**src/rtl/decoder_rr_arbiter.sv**
```systemverilog
// Round-robin arbiter sharing one 3-to-8 decoder among 8 requesters, with a dead cycle between grants.
// Optional forced release after MAX_HOLD cycles is enabled by defining ARB_TIMEOUT_EN.
module decoder_rr_arbiter #(
  parameter int unsigned MAX_HOLD = 16,
  parameter int unsigned CNT_W    = 8
) (
  input  logic       clk,
  input  logic       rst_n,
  input  logic [7:0] req,
  output logic       dec_en,
  output logic [2:0] dec_sel,
  output logic [7:0] gnt,
  output logic       busy,
  output logic       timeout
);

  if (MAX_HOLD < 1 || MAX_HOLD > 255 || (64'd1 << CNT_W) <= 64'(MAX_HOLD)) begin : g_bad_cfg
    $error("decoder_rr_arbiter: illegal MAX_HOLD/CNT_W combination");
  end

  typedef enum logic [1:0] {
    S_IDLE  = 2'd0,
    S_GRANT = 2'd1,
    S_GAP   = 2'd2
  } state_t;

  state_t     r_state;
  logic [2:0] r_last_idx;
  logic       w_found;
  logic [2:0] w_win;
  logic       w_hold_exp;

  // Rotating priority: search starts just past the last grantee, which is tried last.
  always_comb begin
    logic [2:0] idx;
    w_found = 1'b0;
    w_win   = 3'd0;
    idx     = 3'd0;
    for (int k = 1; k <= 8; k++) begin
      idx = r_last_idx + 3'(k);
      if (!w_found && req[idx]) begin
        w_found = 1'b1;
        w_win   = idx;
      end
    end
  end

`ifdef ARB_TIMEOUT_EN
  logic [CNT_W-1:0] r_cnt;
  assign w_hold_exp = (r_cnt == CNT_W'(MAX_HOLD));
`else
  assign w_hold_exp = 1'b0;
  assign timeout    = 1'b0;
`endif

  always_ff @(posedge clk or negedge rst_n) begin
    if (!rst_n) begin
      r_state    <= S_IDLE;
      r_last_idx <= 3'd7;
      dec_en     <= 1'b0;
      dec_sel    <= 3'd0;
      gnt        <= 8'h00;
      busy       <= 1'b0;
`ifdef ARB_TIMEOUT_EN
      r_cnt      <= '0;
      timeout    <= 1'b0;
`endif
    end else begin
`ifdef ARB_TIMEOUT_EN
      timeout <= 1'b0;
`endif
      case (r_state)
        S_IDLE, S_GAP: begin
          if (w_found) begin
            r_state <= S_GRANT;
            dec_en  <= 1'b1;
            dec_sel <= w_win;
            gnt     <= 8'h01 << w_win;
            busy    <= 1'b1;
`ifdef ARB_TIMEOUT_EN
            r_cnt   <= CNT_W'(1);
`endif
          end else begin
            r_state <= S_IDLE;
          end
        end
        S_GRANT: begin
          // A drop on the same edge as expiry is an ordinary release, so no timeout pulse.
          if (!req[dec_sel] || w_hold_exp) begin
            r_state    <= S_GAP;
            dec_en     <= 1'b0;
            gnt        <= 8'h00;
            busy       <= 1'b0;
            r_last_idx <= dec_sel;
`ifdef ARB_TIMEOUT_EN
            timeout    <= req[dec_sel];
`endif
          end
`ifdef ARB_TIMEOUT_EN
          else if (r_cnt != '1) begin
            r_cnt <= r_cnt + CNT_W'(1);
          end
`endif
        end
        default: begin
          r_state <= S_IDLE;
          dec_en  <= 1'b0;
          gnt     <= 8'h00;
          busy    <= 1'b0;
        end
      endcase
    end
  end

endmodule

```
**config.mk**
```make
export PLATFORM = ihp-sg13g2
export DESIGN_NAME = decoder_rr_arbiter
export DESIGN_NICKNAME = d
export VERILOG_FILES = /design/src/rtl/decoder_rr_arbiter.sv
export SDC_FILE = /design/constraint.sdc
export NUM_CORES = 1
export LEC_CHECK = 0
export BUFFER_PORTS_ARGS = -buffer_cell sg13g2_buf_2
export CAP_MARGIN = 20
export CORE_AREA = 22 22 111 114
export CTS_BUF_LIST = sg13g2_buf_8
export DETAILED_ROUTE_END_ITERATION = 10
export DIE_AREA = 0 0 133 136
export PLACE_DENSITY_LB_ADDON = 0.25
export SETUP_SLACK_MARGIN = 0.3
export SLEW_MARGIN = 20
export SYNTH_ARGS = -nofsm -noshare
export SYNTH_HDL_FRONTEND = slang
export SYNTH_SLANG_ARGS = --single-unit
```
**constraint.sdc**
```tcl
create_clock -name clk -period 1.9 [get_ports clk]
set_input_delay 0.19 -clock clk [delete_from_list [all_inputs] [get_ports clk]]
set_output_delay 0.19 -clock clk [all_outputs]
set_load 0.005 [all_outputs]
```
==> results of run 1 <==
==> final timing paths <==
check                                           from                     end  slack, ps  depth (start not counted)
max                        r_last_idx[1]$_DFFE_PN1P_      gnt[4]$_DFFE_PN0P_         70                         10
max in group asynchronous                      rst_n  r_state[1]$_DFFE_PN0P_       1360                          2
min in group clk                  gnt[5]$_DFFE_PN0P_      gnt[5]$_DFFE_PN0P_        280                          2
max reg2reg                r_last_idx[1]$_DFFE_PN1P_      gnt[4]$_DFFE_PN0P_         70                         10
min reg2reg                       gnt[5]$_DFFE_PN0P_      gnt[5]$_DFFE_PN0P_        280                          2
min                                            rst_n      gnt[6]$_DFFE_PN0P_        230                          1
==> routing by layer <==
| layer | vias to the layer above | global-route usage |
|---|---|---|
| Metal4 | 0 | 0 |
| Metal2 | 919 | 0.158 |
| Metal3 | 65 | 0.0862 |
| Metal1 | 1026 | - |
| Metal5 | - | 0 |
==> power by group through the flow <==
stage / Sequential (mW) / Combinational, mW / Clock [mW]
2_1_floorplan: 0.749 / 1.12 / 0
3_3_place_gp: 0.763 / 1.62 / 0
3_5_place_dp: 0.766 / 1.62 / 0
4_1_cts: 0.765 / 1.73 / 0.310
5_1_grt: 0.774 / 2.00 / 0.323
6_report: 0.764 / 1.83 / 0.305
==> stage by stage <==
step / setup slack (ps) / area (µm²) / hold slack [ps] / setup TNS, ps / total power [mW]
2_1_floorplan: 252 / 3200 / 270 / 0 / 1.87
3_3_place_gp: 63.0 / 3730 / 272 / 0 / 2.39
3_5_place_dp: 64.0 / 3730 / 277 / 0 / 2.39
4_1_cts: 73.9 / 4060 / 222 / 0 / 2.80
5_1_grt: -70.7 / 4210 / 224 / -410 / 3.09
6_report: 69.3 / 4210 / 225 / 0 / 2.90
==> layout make-up <==
cell class | count | area share
tie | 1 | 0.00172
clock inverter | 3 | 0.00388
timing repair buffer | 115 | 0.247
sequential | 17 | 0.198
clock buffer | 5 | 0.0280
inverter | 8 | 0.0108
multi-input combinational | 170 | 0.510
==> synthesized netlist by cell type <==
cell type,number,share of area
sg13g2_nor2b_1,5,0.014
sg13g2_a221oi_1,7,0.032
sg13g2_buf_2,7,0.020
sg13g2_nand2b_1,5,0.014
sg13g2_o21ai_1,21,0.059
sg13g2_nor3_1,3,0.0085
sg13g2_dfrbpq_1,17,0.26
sg13g2_a21oi_1,14,0.040
sg13g2_nand2_1,17,0.039
sg13g2_mux2_1,19,0.11
sg13g2_or3_1,3,0.012
sg13g2_nor2_1,13,0.029
sg13g2_tielo,1,0.0023
sg13g2_buf_1,4,0.0091
sg13g2_nor4_2,2,0.014
sg13g2_or2_1,5,0.014
sg13g2_a21o_1,11,0.044
sg13g2_and3_1,2,0.0079
sg13g2_nand4_1,7,0.024
sg13g2_a22oi_1,5,0.017
sg13g2_nand3b_1,6,0.024
sg13g2_mux4_1,8,0.095
sg13g2_nand3_1,3,0.0085
sg13g2_and4_1,2,0.0091
sg13g2_inv_1,8,0.014
sg13g2_or4_1,4,0.018
sg13g2_and2_1,8,0.023
sg13g2_buf_16,3,0.042
==> layout by cell type, fill, tap and decap left out <==
cell type and n:
sg13g2_a21o_1 11, sg13g2_a21oi_1 9, sg13g2_a21oi_2 5, sg13g2_a221oi_1 7
sg13g2_a22oi_1 5, sg13g2_and2_1 7, sg13g2_and2_2 1, sg13g2_and3_1 2
sg13g2_and4_1 2, sg13g2_buf_1 69, sg13g2_buf_2 35, sg13g2_buf_4 4
sg13g2_buf_8 12, sg13g2_dfrbpq_1 16, sg13g2_dfrbpq_2 1, sg13g2_inv_1 10
sg13g2_inv_2 1, sg13g2_mux2_1 17, sg13g2_mux2_2 2, sg13g2_mux4_1 8
sg13g2_nand2_1 15, sg13g2_nand2_2 2, sg13g2_nand2b_1 5, sg13g2_nand3_1 3
sg13g2_nand3b_1 6, sg13g2_nand4_1 7, sg13g2_nor2_1 11, sg13g2_nor2_2 2
sg13g2_nor2b_1 4, sg13g2_nor2b_2 1, sg13g2_nor3_1 2, sg13g2_nor3_2 1
sg13g2_nor4_2 2, sg13g2_o21ai_1 21, sg13g2_or2_1 5, sg13g2_or3_1 3
sg13g2_or4_1 4, sg13g2_tielo 1
==> cell families after synthesis <==
family | after synthesis | synth area share
compound gates | 58 | 0.191
other cells | 1 | 0.00227
buf+inv | 22 | 0.0850
mux | 27 | 0.203
simple gates | 85 | 0.258
flops | 17 | 0.260
==> registers in the layout (all words and copies together), names as in the netlist <==
register / flops
gnt: 8
dec_sel: 3
r_last_idx: 3
r_state: 2
busy: 1
==> timing repair <==
item                       CTS  global route
setup endpoints to repair   13            13
gates resized for setup     15            14
pin swaps                   15            14
hold buffers                 0             0
setup buffers               19             9
==> insert_results.sql, run 1 <==
INSERT INTO impl_metrics (metric_group, metric, value, unit) VALUES
('floorplan', 'die-area', '18100', 'µm²'),
('yosys', 'seq_area_frac_synth', '0.260', ''),
('placed_design', 'gp_congestion', '0.479', ''),
('detailed_routing', 'topRoutingLayerUsed', 'Metal4', ''),
('setup_path', 'arrival', '1850', 'ps'),
('grt', 'global_route_wire_length_before_repair', '12000', 'µm'),
('grt', 'antenna_found_initial', '0', ''),
('floorplan', 'die-width', '133', 'µm'),
('cells_and_area', 'multi_input_comb_area', '2150', 'µm²'),
('detailed_routing', 'wirelength_metal2', '3980', 'µm'),
('setup_path', 'worst_path_max_delay_cell', 'sg13g2_or4_1', ''),
('sta', 'post-route-min-period', '1830', 'ps'),
('clock_tree', 'clock_sink_count', '17', ''),
('pwr', 'clock_network_fraction_of_total_power', '0.105', ''),
('pwr', 'vdd_drop_max', '8.94', 'mV'),
('cells_and_area', 'layout.cells.non_filler', '319', ''),
('floorplan', 'rows', '24', ''),
('sta', 'fanout_violations', '0', ''),
('pwr', 'power.switching', '1.05', 'mW'),
('run', 'reported_max_cap_violation_count', '0', ''),
('placed_design', 'placedCellCount', '283', ''),
('detailed_routing', 'wl', '7630', 'µm'),
('cells_and_area', 'share_of_the_core_filled_with_cells_in_the_final_layout', '0.523', ''),
('pwr', 'sequentialPowerShare', '0.264', ''),
('yosys', 'syn-instance-count', '210', ''),
('setup_path', 'worstPathRequired', '1920', 'ps'),
('setup_path', 'cp_cell_sequence', 'buf_8 > buf_1 > mux4_1 > and2_1 > or4_1 > a221oi_1 > or4_1 > a21oi_1 > or4_1 > a21o_1', ''),
('cells_and_area', 'drive_above_1_share', '0.216', ''),
('run_status', 'run_status', 'finished clean', ''),
('setup_path', 'endpoint_kind', 'register', ''),
('hold_path', 'hold_path.class', 'in -> async', ''),
('detailed_routing', 'remaining_drc_errors', '0', ''),
('sta', 'finalCritPeriodShare', '0.964', ''),
('yosys', 'number_of_distinct_library_cells_after_synthesis', '28', ''),
('clock_tree', 'clkTransAtPathRegs', '30', 'ps'),
('sta', 'achievable-frequency', '546', 'MHz'),
('placed_design', 'hpwlAfterDp', '5870', 'µm'),
('grt', 'number_of_global_route_vias_before_repair', '1931', ''),
('floorplan', 'initial_core_utilization', '0.398', ''),
('floorplan', 'core', '8060', 'µm²'),
('setup_path', 'critical-path-max-stage-delay', '290', 'ps'),
('detailed_routing', 'wl_metal4', '412', 'µm'),
('detailed_routing', 'metal3RoutedLength', '3230', 'µm'),
('detailed_routing', 'wl_per_cell', '23.9', 'µm'),
('sta', 'timing.final.setup_violations', '0', ''),
('yosys', 'net_count_after_synthesis', '220', ''),
('floorplan', 'io_pins', '24', ''),
('clock_tree', 'clk_root_buffer_cell', 'sg13g2_buf_8', ''),
('setup_path', 'path_buf_inv', '2', ''),
('floorplan', 'tap-cell-count', '0', ''),
('floorplan', 'die_h', '136', 'µm'),
('detailed_routing', 'vias_per_cell', '6.30', ''),
('detailed_routing', 'dr.first_iter.drc_count', '101', ''),
('setup_path', 'cpLargestDelayFamily', 'simple AND/OR/NAND/NOR gates', ''),
('sta', 'relative_slew_margins', '0.899', ''),
('clock_tree', 'clock_latency', '140', 'ps'),
('clock_tree', 'ctsLongestPathBuffers', '2', ''),
('grt', 'global_route.usage.total', '0.0584', ''),
('detailed_routing', 'antenna_violating_nets_post_route', '0', ''),
('sta', 'grt_setup_unrepaired', 'yes', ''),
('pwr', 'power_leakage', '267', 'nW'),
('setup_path', 'critPathLaunchType', 'register', ''),
('sta', 'timing_max_transition_violations_final', '0', ''),
('pwr', 'combPwrFrac', '0.631', ''),
('sta', 'tightest_slew', '254', 'ps'),
('grt', 'overflow', '0', ''),
('clock_tree', 'clock_tree_from_tritoncts', 'done', ''),
('pwr', 'internal_power', '1.85', 'mW'),
('cells_and_area', 'layout.nets', '328', ''),
('cells_and_area', 'num-fill-cells', '474', ''),
('pwr', 'netSwitchingFraction', '0.362', '');
(Power assumes the default switching activity.)
==> run 2: changes to the inputs <==
--- a/config.mk
+++ b/config.mk
@@ -8,7 +8,7 @@
 export BUFFER_PORTS_ARGS = -buffer_cell sg13g2_buf_2
 export CAP_MARGIN = 20
 export CORE_AREA = 22 22 111 114
-export CTS_BUF_LIST = sg13g2_buf_8
+export CTS_BUF_LIST = sg13g2_buf_16
 export DETAILED_ROUTE_END_ITERATION = 10
 export DIE_AREA = 0 0 133 136
 export PLACE_DENSITY_LB_ADDON = 0.25
==> run 2 against run 1 <==
Global-route usage fell by 0.074 points. Critical path depth did not move. Highest routed layer unchanged. Combinational power barely moved. Power rose by 8.2%.
==> insert_results.sql, run 2 (synthesis results as in run 1) <==
INSERT INTO impl_metrics (metric_group, metric, value, unit) VALUES
('setup_path', 'worstSetupStartpoint', 'r_last_idx[1]$_DFFE_PN1P_', ''),
('sta', 'finalSetupTns', '0', 'ps'),
('grt', 'maximum_number_of_pins_on_one_net_before_global_route_repair', '9', ''),
('pwr', 'cellPowerDensity', '730', 'nW/µm²'),
('setup_path', 'crit_path_max_fanout', '7', ''),
('setup_path', 'cp_cell_sequence', 'buf_8 > buf_8 > mux2_2 > mux2_1 > or3_1 > a221oi_1 > o21ai_1 > and4_1 > or4_1 > o21ai_1', ''),
('sta', 'finalCritPeriodShare', '0.984', ''),
('detailed_routing', 'remaining_drc_errors', '0', ''),
('cells_and_area', 'ff_latch_area', '835', 'µm²'),
('detailed_routing', 'dr.first_iter.drc_count', '91', ''),
('pwr', 'vdd_drop_max', '14.2', 'mV'),
('cells_and_area', 'registers.top_by_ff_count', 'gnt', ''),
('sta', 'timing.final.setup_violations', '0', ''),
('cells_and_area', 'biggestRegsByFlops', 'gnt: 8 flops, dec_sel: 3 flops, r_last_idx: 3 flops', ''),
('detailed_routing', 'antenna_violating_nets_post_route', '0', ''),
('cells_and_area', 'antenna-diode-count', '0', ''),
('cells_and_area', 'highest_count_cells_in_the_layout_ignoring_fill_and_taps', 'sg13g2_buf_1 (63), sg13g2_buf_2 (39), sg13g2_o21ai_1 (21)', ''),
('run_status', 'run_status', 'finished clean', ''),
('floorplan', 'tap-cell-count', '0', ''),
('setup_path', 'arrival', '1870', 'ps'),
('floorplan', 'io_pins', '24', ''),
('placed_design', 'post_dp_cell_area', '3730', 'µm²'),
('placed_design', 'hpwlAfterDp', '5870', 'µm'),
('run', 'reported_max_cap_violation_count', '0', ''),
('sta', 'tightest_slew', '250', 'ps'),
('cells_and_area', 'flow.area_growth_from_synthesis', '34.2', '%'),
('detailed_routing', 'topRoutingLayerUsed', 'Metal4', ''),
('setup_path', 'cpLargestDelayFamily', 'simple AND/OR/NAND/NOR gates', ''),
('grt', 'global_route.usage.total', '0.0577', ''),
('setup_path', 'critical_path.reg2reg.startpoint', 'r_last_idx[1]$_DFFE_PN1P_', ''),
('hold_path', 'hold_path.class', 'in -> async', ''),
('detailed_routing', 'vias_per_cell', '6.41', ''),
('setup_path', 'worst_path_max_delay_cell', 'sg13g2_or4_1', ''),
('sta', 'grt_setup_unrepaired', 'yes', ''),
('placed_design', 'io_buffers', '22', ''),
('grt', 'global_route_wire_length_before_repair', '11900', 'µm'),
('pwr', 'power_leakage', '263', 'nW'),
('setup_path', 'worstPathRequired', '1900', 'ps'),
('placed_design', 'placedCellCount', '283', ''),
('setup_path', 'endpoint_kind', 'register', ''),
('setup_path', 'critical-path-max-stage-delay', '270', 'ps'),
('placed_design', 'gp_congestion', '0.479', ''),
('clock_tree', 'clock_tree_from_tritoncts', 'done', ''),
('floorplan', 'rows', '24', ''),
('sta', 'timing_max_transition_violations_final', '0', ''),
('detailed_routing', 'wl_per_cell', '24.8', 'µm'),
('clock_tree', 'cts_hold_repair.buffers', '0', ''),
('cells_and_area', 'mostFrequentLayoutCell', 'sg13g2_buf_1', ''),
('clock_tree', 'ctsLongestPathBuffers', '2', ''),
('sta', 'final-hold-violation-count', '0', ''),
('detailed_routing', 'wl_metal4', '316', 'µm'),
('cells_and_area', 'layout.nets', '324', ''),
('clock_tree', 'clkTransAtPathRegs', '20', 'ps'),
('sta', 'fanout_violations', '0', ''),
('sta', 'relative_slew_margins', '0.900', ''),
('grt', 'antenna_found_initial', '0', ''),
('sta', 'achievable-frequency', '535', 'MHz'),
('grt', 'overflow', '0', ''),
('detailed_routing', 'metal3RoutedLength', '3290', 'µm'),
('floorplan', 'die-area', '18100', 'µm²'),
('setup_path', 'critPathLaunchType', 'register', ''),
('cells_and_area', 'num-fill-cells', '474', ''),
('cells_and_area', 'share_of_the_core_filled_with_cells_in_the_final_layout', '0.534', ''),
('detailed_routing', 'vias', '2020', ''),
('clock_tree', 'clock_sink_count', '17', ''),
('detailed_routing', 'first_pass_iters', '4', ''),
('clock_tree', 'numCtsBuffers', '5', ''),
('cells_and_area', 'drive_above_1_share', '0.229', ''),
('setup_path', 'path_buf_inv', '2', ''),
('floorplan', 'die-width', '133', 'µm'),
('detailed_routing', 'wirelength_metal2', '4210', 'µm'),
('cells_and_area', 'fin_area', '4300', 'µm²'),
('setup_path', 'critical_path_class', 'reg -> reg', ''),
('pwr', 'power.total', '3.14', 'mW'),
('grt', 'number_of_global_route_vias_before_repair', '1919', ''),
('cells_and_area', 'multi_input_comb_area', '2150', 'µm²'),
('cells_and_area', 'layout.cells.non_filler', '315', ''),
('clock_tree', 'clock_latency', '130', 'ps'),
('floorplan', 'core', '8060', 'µm²'),
('detailed_routing', 'wl', '7810', 'µm'),
('setup_path', 'worstRegToRegCells', '10', ''),
('floorplan', 'die_h', '136', 'µm'),
('clock_tree', 'clk_root_buffer_cell', 'sg13g2_buf_16', ''),
('sta', 'post-route-min-period', '1870', 'ps'),
('clock_tree', 'htree_levels', '2', ''),
('floorplan', 'initial_core_utilization', '0.398', ''),
('cells_and_area', 'largest_register_ff_count', '8', ''),
('setup_path', 'cp.depth', '10', ''),
('sta', 'timing.clock.skew', '2.52', 'ps');
run 2: changes by cell type in the layout (fill, tap and decap cells not counted), moves of 4 or more:
cell | before | now
sg13g2_buf_8 | 12 | 5
sg13g2_buf_1 | 69 | 63
sg13g2_buf_2 | 35 | 39
sg13g2_buf_16 | 0 | 6
run 2: repair_timing:
item / in CTS / in global routing
gates resized for setup: 9 / 23
pin swaps: 13 / 22
hold endpoints to repair: 0 / 0
setup buffers: 12 / 12
setup endpoints to repair: 13 / 13
run 2: area by class of cell:
type | count | area share
Inverter | 8 | 0.0106
Multi-Input combinational cell | 170 | 0.500
Timing Repair Buffer | 111 | 0.237
Clock buffer | 5 | 0.0528
Clock inverter | 3 | 0.00380
Sequential cell | 17 | 0.194
Tie cell | 1 | 0.00169
run 2: final timing paths:
check	endpoint	slack (ps)
max	gnt[2]$_DFFE_PN0P_	30
max reg2reg	gnt[2]$_DFFE_PN0P_	30
min in group clk	gnt[5]$_DFFE_PN0P_	280
min	gnt[6]$_DFFE_PN0P_	230
min reg2reg	gnt[5]$_DFFE_PN0P_	280
max in group asynchronous	r_state[1]$_DFFE_PN0P_	1350
run 2: power by group:
group          internal (mW)  total [mW]  switching [mW]
clock                  0.387       0.525           0.138
combinational          0.968        1.85           0.878
sequential             0.686       0.764          0.0777
total                   2.04        3.14            1.09
run 2: layer usage:
metal | up-vias | GRT usage
Metal5 | - | 0
Metal4 | 0 | 0
Metal3 | 64 | 0.0862
Metal2 | 940 | 0.154
Metal1 | 1016 | -
run 2: stage by stage:
step           hold WS, ps  worst slack, ps
5_1_grt                235            -78.9
3_5_place_dp           277             64.0
2_1_floorplan          270              252
3_3_place_gp           272             63.0
6_report               234             30.9
4_1_cts                227             51.2
run 2: worst reg2reg max path, stage by stage (launching register included):
cell and delay (ps):
sg13g2_dfrbpq_2 210, sg13g2_buf_8 100, sg13g2_buf_8 70, sg13g2_mux2_2 200
sg13g2_mux2_1 130, sg13g2_or3_1 200, sg13g2_a221oi_1 210, sg13g2_o21ai_1 110
sg13g2_and4_1 120, sg13g2_or4_1 270, sg13g2_o21ai_1 110
==> run 3: changes to the inputs <==
--- a/config.mk
+++ b/config.mk
@@ -11,9 +11,9 @@
 export CTS_BUF_LIST = sg13g2_buf_16
 export DETAILED_ROUTE_END_ITERATION = 10
 export DIE_AREA = 0 0 133 136
+export MAX_ROUTING_LAYER = Metal4
 export PLACE_DENSITY_LB_ADDON = 0.25
 export SETUP_SLACK_MARGIN = 0.3
-export SLEW_MARGIN = 20
 export SYNTH_ARGS = -nofsm -noshare
 export SYNTH_HDL_FRONTEND = slang
 export SYNTH_SLANG_ARGS = --single-unit
==> run 3 against run 2 <==
Clock-buffer cell count unchanged. Clock skew barely moved. First-iteration DRC count rose by 21%. Worst hold slack better by 6.1 ps. Critical path depth unchanged. Register-to-register slack about the same. Core utilization barely moved. Sequential cell count unchanged. Highest routed layer unchanged.
==> insert_results.sql, run 3 (synthesis results as in run 1) <==
INSERT INTO impl_metrics (metric_group, metric, value, unit) VALUES
('run_status', 'run_status', 'finished clean', ''),
('setup_path', 'critical_path_class', 'reg -> reg', ''),
('detailed_routing', 'vias_per_cell', '6.44', ''),
('setup_path', 'crit_top_cell', 'sg13g2_buf_2', ''),
('sta', 'relative_slew_margins', '0.899', ''),
('placed_design', 'place_worst_setup_slack', '64.0', 'ps'),
('setup_path', 'endpoint_kind', 'register', ''),
('cells_and_area', 'registers.top_by_ff_count', 'gnt', ''),
('cells_and_area', 'drive_above_1_share', '0.232', ''),
('sta', 'timing.clock.skew', '2.59', 'ps'),
('setup_path', 'arrival', '1870', 'ps'),
('cells_and_area', 'num-fill-cells', '474', ''),
('setup_path', 'crit_path_max_fanout', '7', ''),
('floorplan', 'die-width', '133', 'µm'),
('cells_and_area', 'fin_area', '4300', 'µm²'),
('sta', 'achievable-frequency', '534', 'MHz'),
('floorplan', 'initial_core_utilization', '0.398', ''),
('placed_design', 'gp_congestion', '0.589', ''),
('pwr', 'cellPowerDensity', '729', 'nW/µm²'),
('clock_tree', 'htree_levels', '2', ''),
('pwr', 'power_leakage', '263', 'nW'),
('setup_path', 'worstPathRequired', '1900', 'ps'),
('clock_tree', 'clock_tree_from_tritoncts', 'done', ''),
('floorplan', 'die-area', '18100', 'µm²'),
('sta', 'grt_setup_unrepaired', 'yes', ''),
('floorplan', 'io_pins', '24', ''),
('setup_path', 'critical-path-max-stage-delay', '280', 'ps'),
('clock_tree', 'cts_hold_repair.buffers', '0', ''),
('setup_path', 'worst_path_max_delay_cell', 'sg13g2_or4_1', ''),
('detailed_routing', 'first_pass_iters', '4', ''),
('cells_and_area', 'antenna-diode-count', '0', ''),
('sta', 'post-route-min-period', '1870', 'ps'),
('hold_path', 'hold_path.class', 'in -> async', ''),
('cells_and_area', 'flow.area_growth_from_synthesis', '34.3', '%'),
('grt', 'antenna_found_initial', '0', ''),
('setup_path', 'critPathLaunchType', 'register', ''),
('clock_tree', 'clkTransAtPathRegs', '20', 'ps'),
('grt', 'global_route_wire_length_before_repair', '11900', 'µm'),
('clock_tree', 'ctsLongestPathBuffers', '2', ''),
('pwr', 'vdd_drop_max', '14.2', 'mV'),
('detailed_routing', 'wl_per_cell', '24.7', 'µm'),
('sta', 'finalCritPeriodShare', '0.985', ''),
('sta', 'finalSetupTns', '0', 'ps'),
('sta', 'timing_max_transition_violations_final', '0', ''),
('cells_and_area', 'share_of_the_core_filled_with_cells_in_the_final_layout', '0.534', ''),
('grt', 'overflow', '0', ''),
('detailed_routing', 'wl', '7790', 'µm'),
('cells_and_area', 'ff_latch_area', '835', 'µm²'),
('run', 'reported_max_cap_violation_count', '0', ''),
('sta', 'tightest_slew', '252', 'ps'),
('grt', 'number_of_global_route_vias_before_repair', '1924', ''),
('cells_and_area', 'highest_count_cells_in_the_layout_ignoring_fill_and_taps', 'sg13g2_buf_1 (62), sg13g2_buf_2 (40), sg13g2_o21ai_1 (21)', ''),
('sta', 'final-hold-violation-count', '0', ''),
('grt', 'global_route.usage.total', '0.0806', ''),
('sta', 'fanout_violations', '0', ''),
('cells_and_area', 'largest_register_ff_count', '8', ''),
('placed_design', 'hpwlAfterDp', '5870', 'µm'),
('clock_tree', 'clock_sink_count', '17', ''),
('placed_design', 'post_dp_cell_area', '3730', 'µm²'),
('cells_and_area', 'layout.nets', '324', ''),
('setup_path', 'cp_cell_sequence', 'buf_8 > buf_2 > mux4_1 > nand3b_1 > buf_2 > a221oi_1 > nor2_1 > and4_1 > or4_1 > o21ai_1', ''),
('cells_and_area', 'biggestRegsByFlops', 'gnt: 8 flops, dec_sel: 3 flops, r_last_idx: 3 flops', ''),
('detailed_routing', 'antenna_violating_nets_post_route', '0', ''),
('floorplan', 'core', '8060', 'µm²'),
('cells_and_area', 'multi_input_comb_area', '2150', 'µm²'),
('grt', 'maximum_number_of_pins_on_one_net_before_global_route_repair', '9', ''),
('cells_and_area', 'mostFrequentLayoutCell', 'sg13g2_buf_1', ''),
('clock_tree', 'clk_root_buffer_cell', 'sg13g2_buf_16', ''),
('detailed_routing', 'remaining_drc_errors', '0', ''),
('floorplan', 'tap-cell-count', '0', ''),
('sta', 'postLayoutSetupSlackWorst', '27.9', 'ps'),
('detailed_routing', 'dr.first_iter.drc_count', '110', ''),
('detailed_routing', 'vias', '2030', ''),
('placed_design', 'io_buffers', '22', ''),
('floorplan', 'rows', '24', ''),
('clock_tree', 'clock_latency', '130', 'ps'),
('floorplan', 'die_h', '136', 'µm'),
('clock_tree', 'numCtsBuffers', '5', ''),
('sta', 'timing.final.setup_violations', '0', '');
## run 3: cell types whose count changed in the layout (fill, tap and decap cells not counted)
cell and change:
sg13g2_buf_2 +1, sg13g2_buf_1 -1
## run 3: worst paths after layout
kind | endpoint | from | slack, ps | depth (start not counted)
hold / removal | gnt[6]$_DFFE_PN0P_ | rst_n | 240 | 1
setup reg to reg | gnt[2]$_DFFE_PN0P_ | r_last_idx[1]$_DFFE_PN1P_ | 30 | 10
hold reg to reg | gnt[5]$_DFFE_PN0P_ | gnt[5]$_DFFE_PN0P_ | 280 | 2
max in group asynchronous | r_state[1]$_DFFE_PN0P_ | rst_n | 1350 | 2
setup / recovery | gnt[2]$_DFFE_PN0P_ | r_last_idx[1]$_DFFE_PN1P_ | 30 | 10
min in group clk | gnt[5]$_DFFE_PN0P_ | gnt[5]$_DFFE_PN0P_ | 280 | 2
## run 3: power by group
group	internal [mW]	total (mW)	switching, mW
logic	0.970	1.85	0.878
clock network	0.387	0.525	0.137
registers	0.686	0.763	0.0770
total	2.04	3.14	1.09
## run 3: final cells by class
cell class	instances	area share
Clock buffer	5	0.0527
Sequential cell	17	0.194
Clock inverter	3	0.00380
Timing Repair Buffer	111	0.237
Multi-Input combinational cell	170	0.500
Inverter	8	0.0105
Tie cell	1	0.00169
## run 3: timing repair
| action | 4_1_cts | 5_1_grt |
|---|---|---|
| setup buffers | 12 | 12 |
| resized for setup | 9 | 24 |
| setup endpoints to repair | 13 | 13 |
| pin swaps | 13 | 22 |
## run 3: metal layers
layer   up-vias  wire, µm  track usage
Metal3       75      3290       0.0862
Metal1     1013         -            -
Metal2      942      4150        0.154
Metal4        0       346            0
Metal5        -         0            -
## run 3: critical path: cells and delay by family, from the launching register on
family	cells	cell delay, ps
buf+inv	3	320
flops	1	210
mux	1	250
compound gates	2	310
simple gates	4	640
## run 3: stage by stage
stage	power [mW]	hold WS [ps]	instances
2_1_floorplan	1.87	270	210
5_1_grt	3.32	235	315
6_report	3.14	240	315
3_3_place_gp	2.39	272	283
4_1_cts	2.99	227	303
3_5_place_dp	2.39	277	283
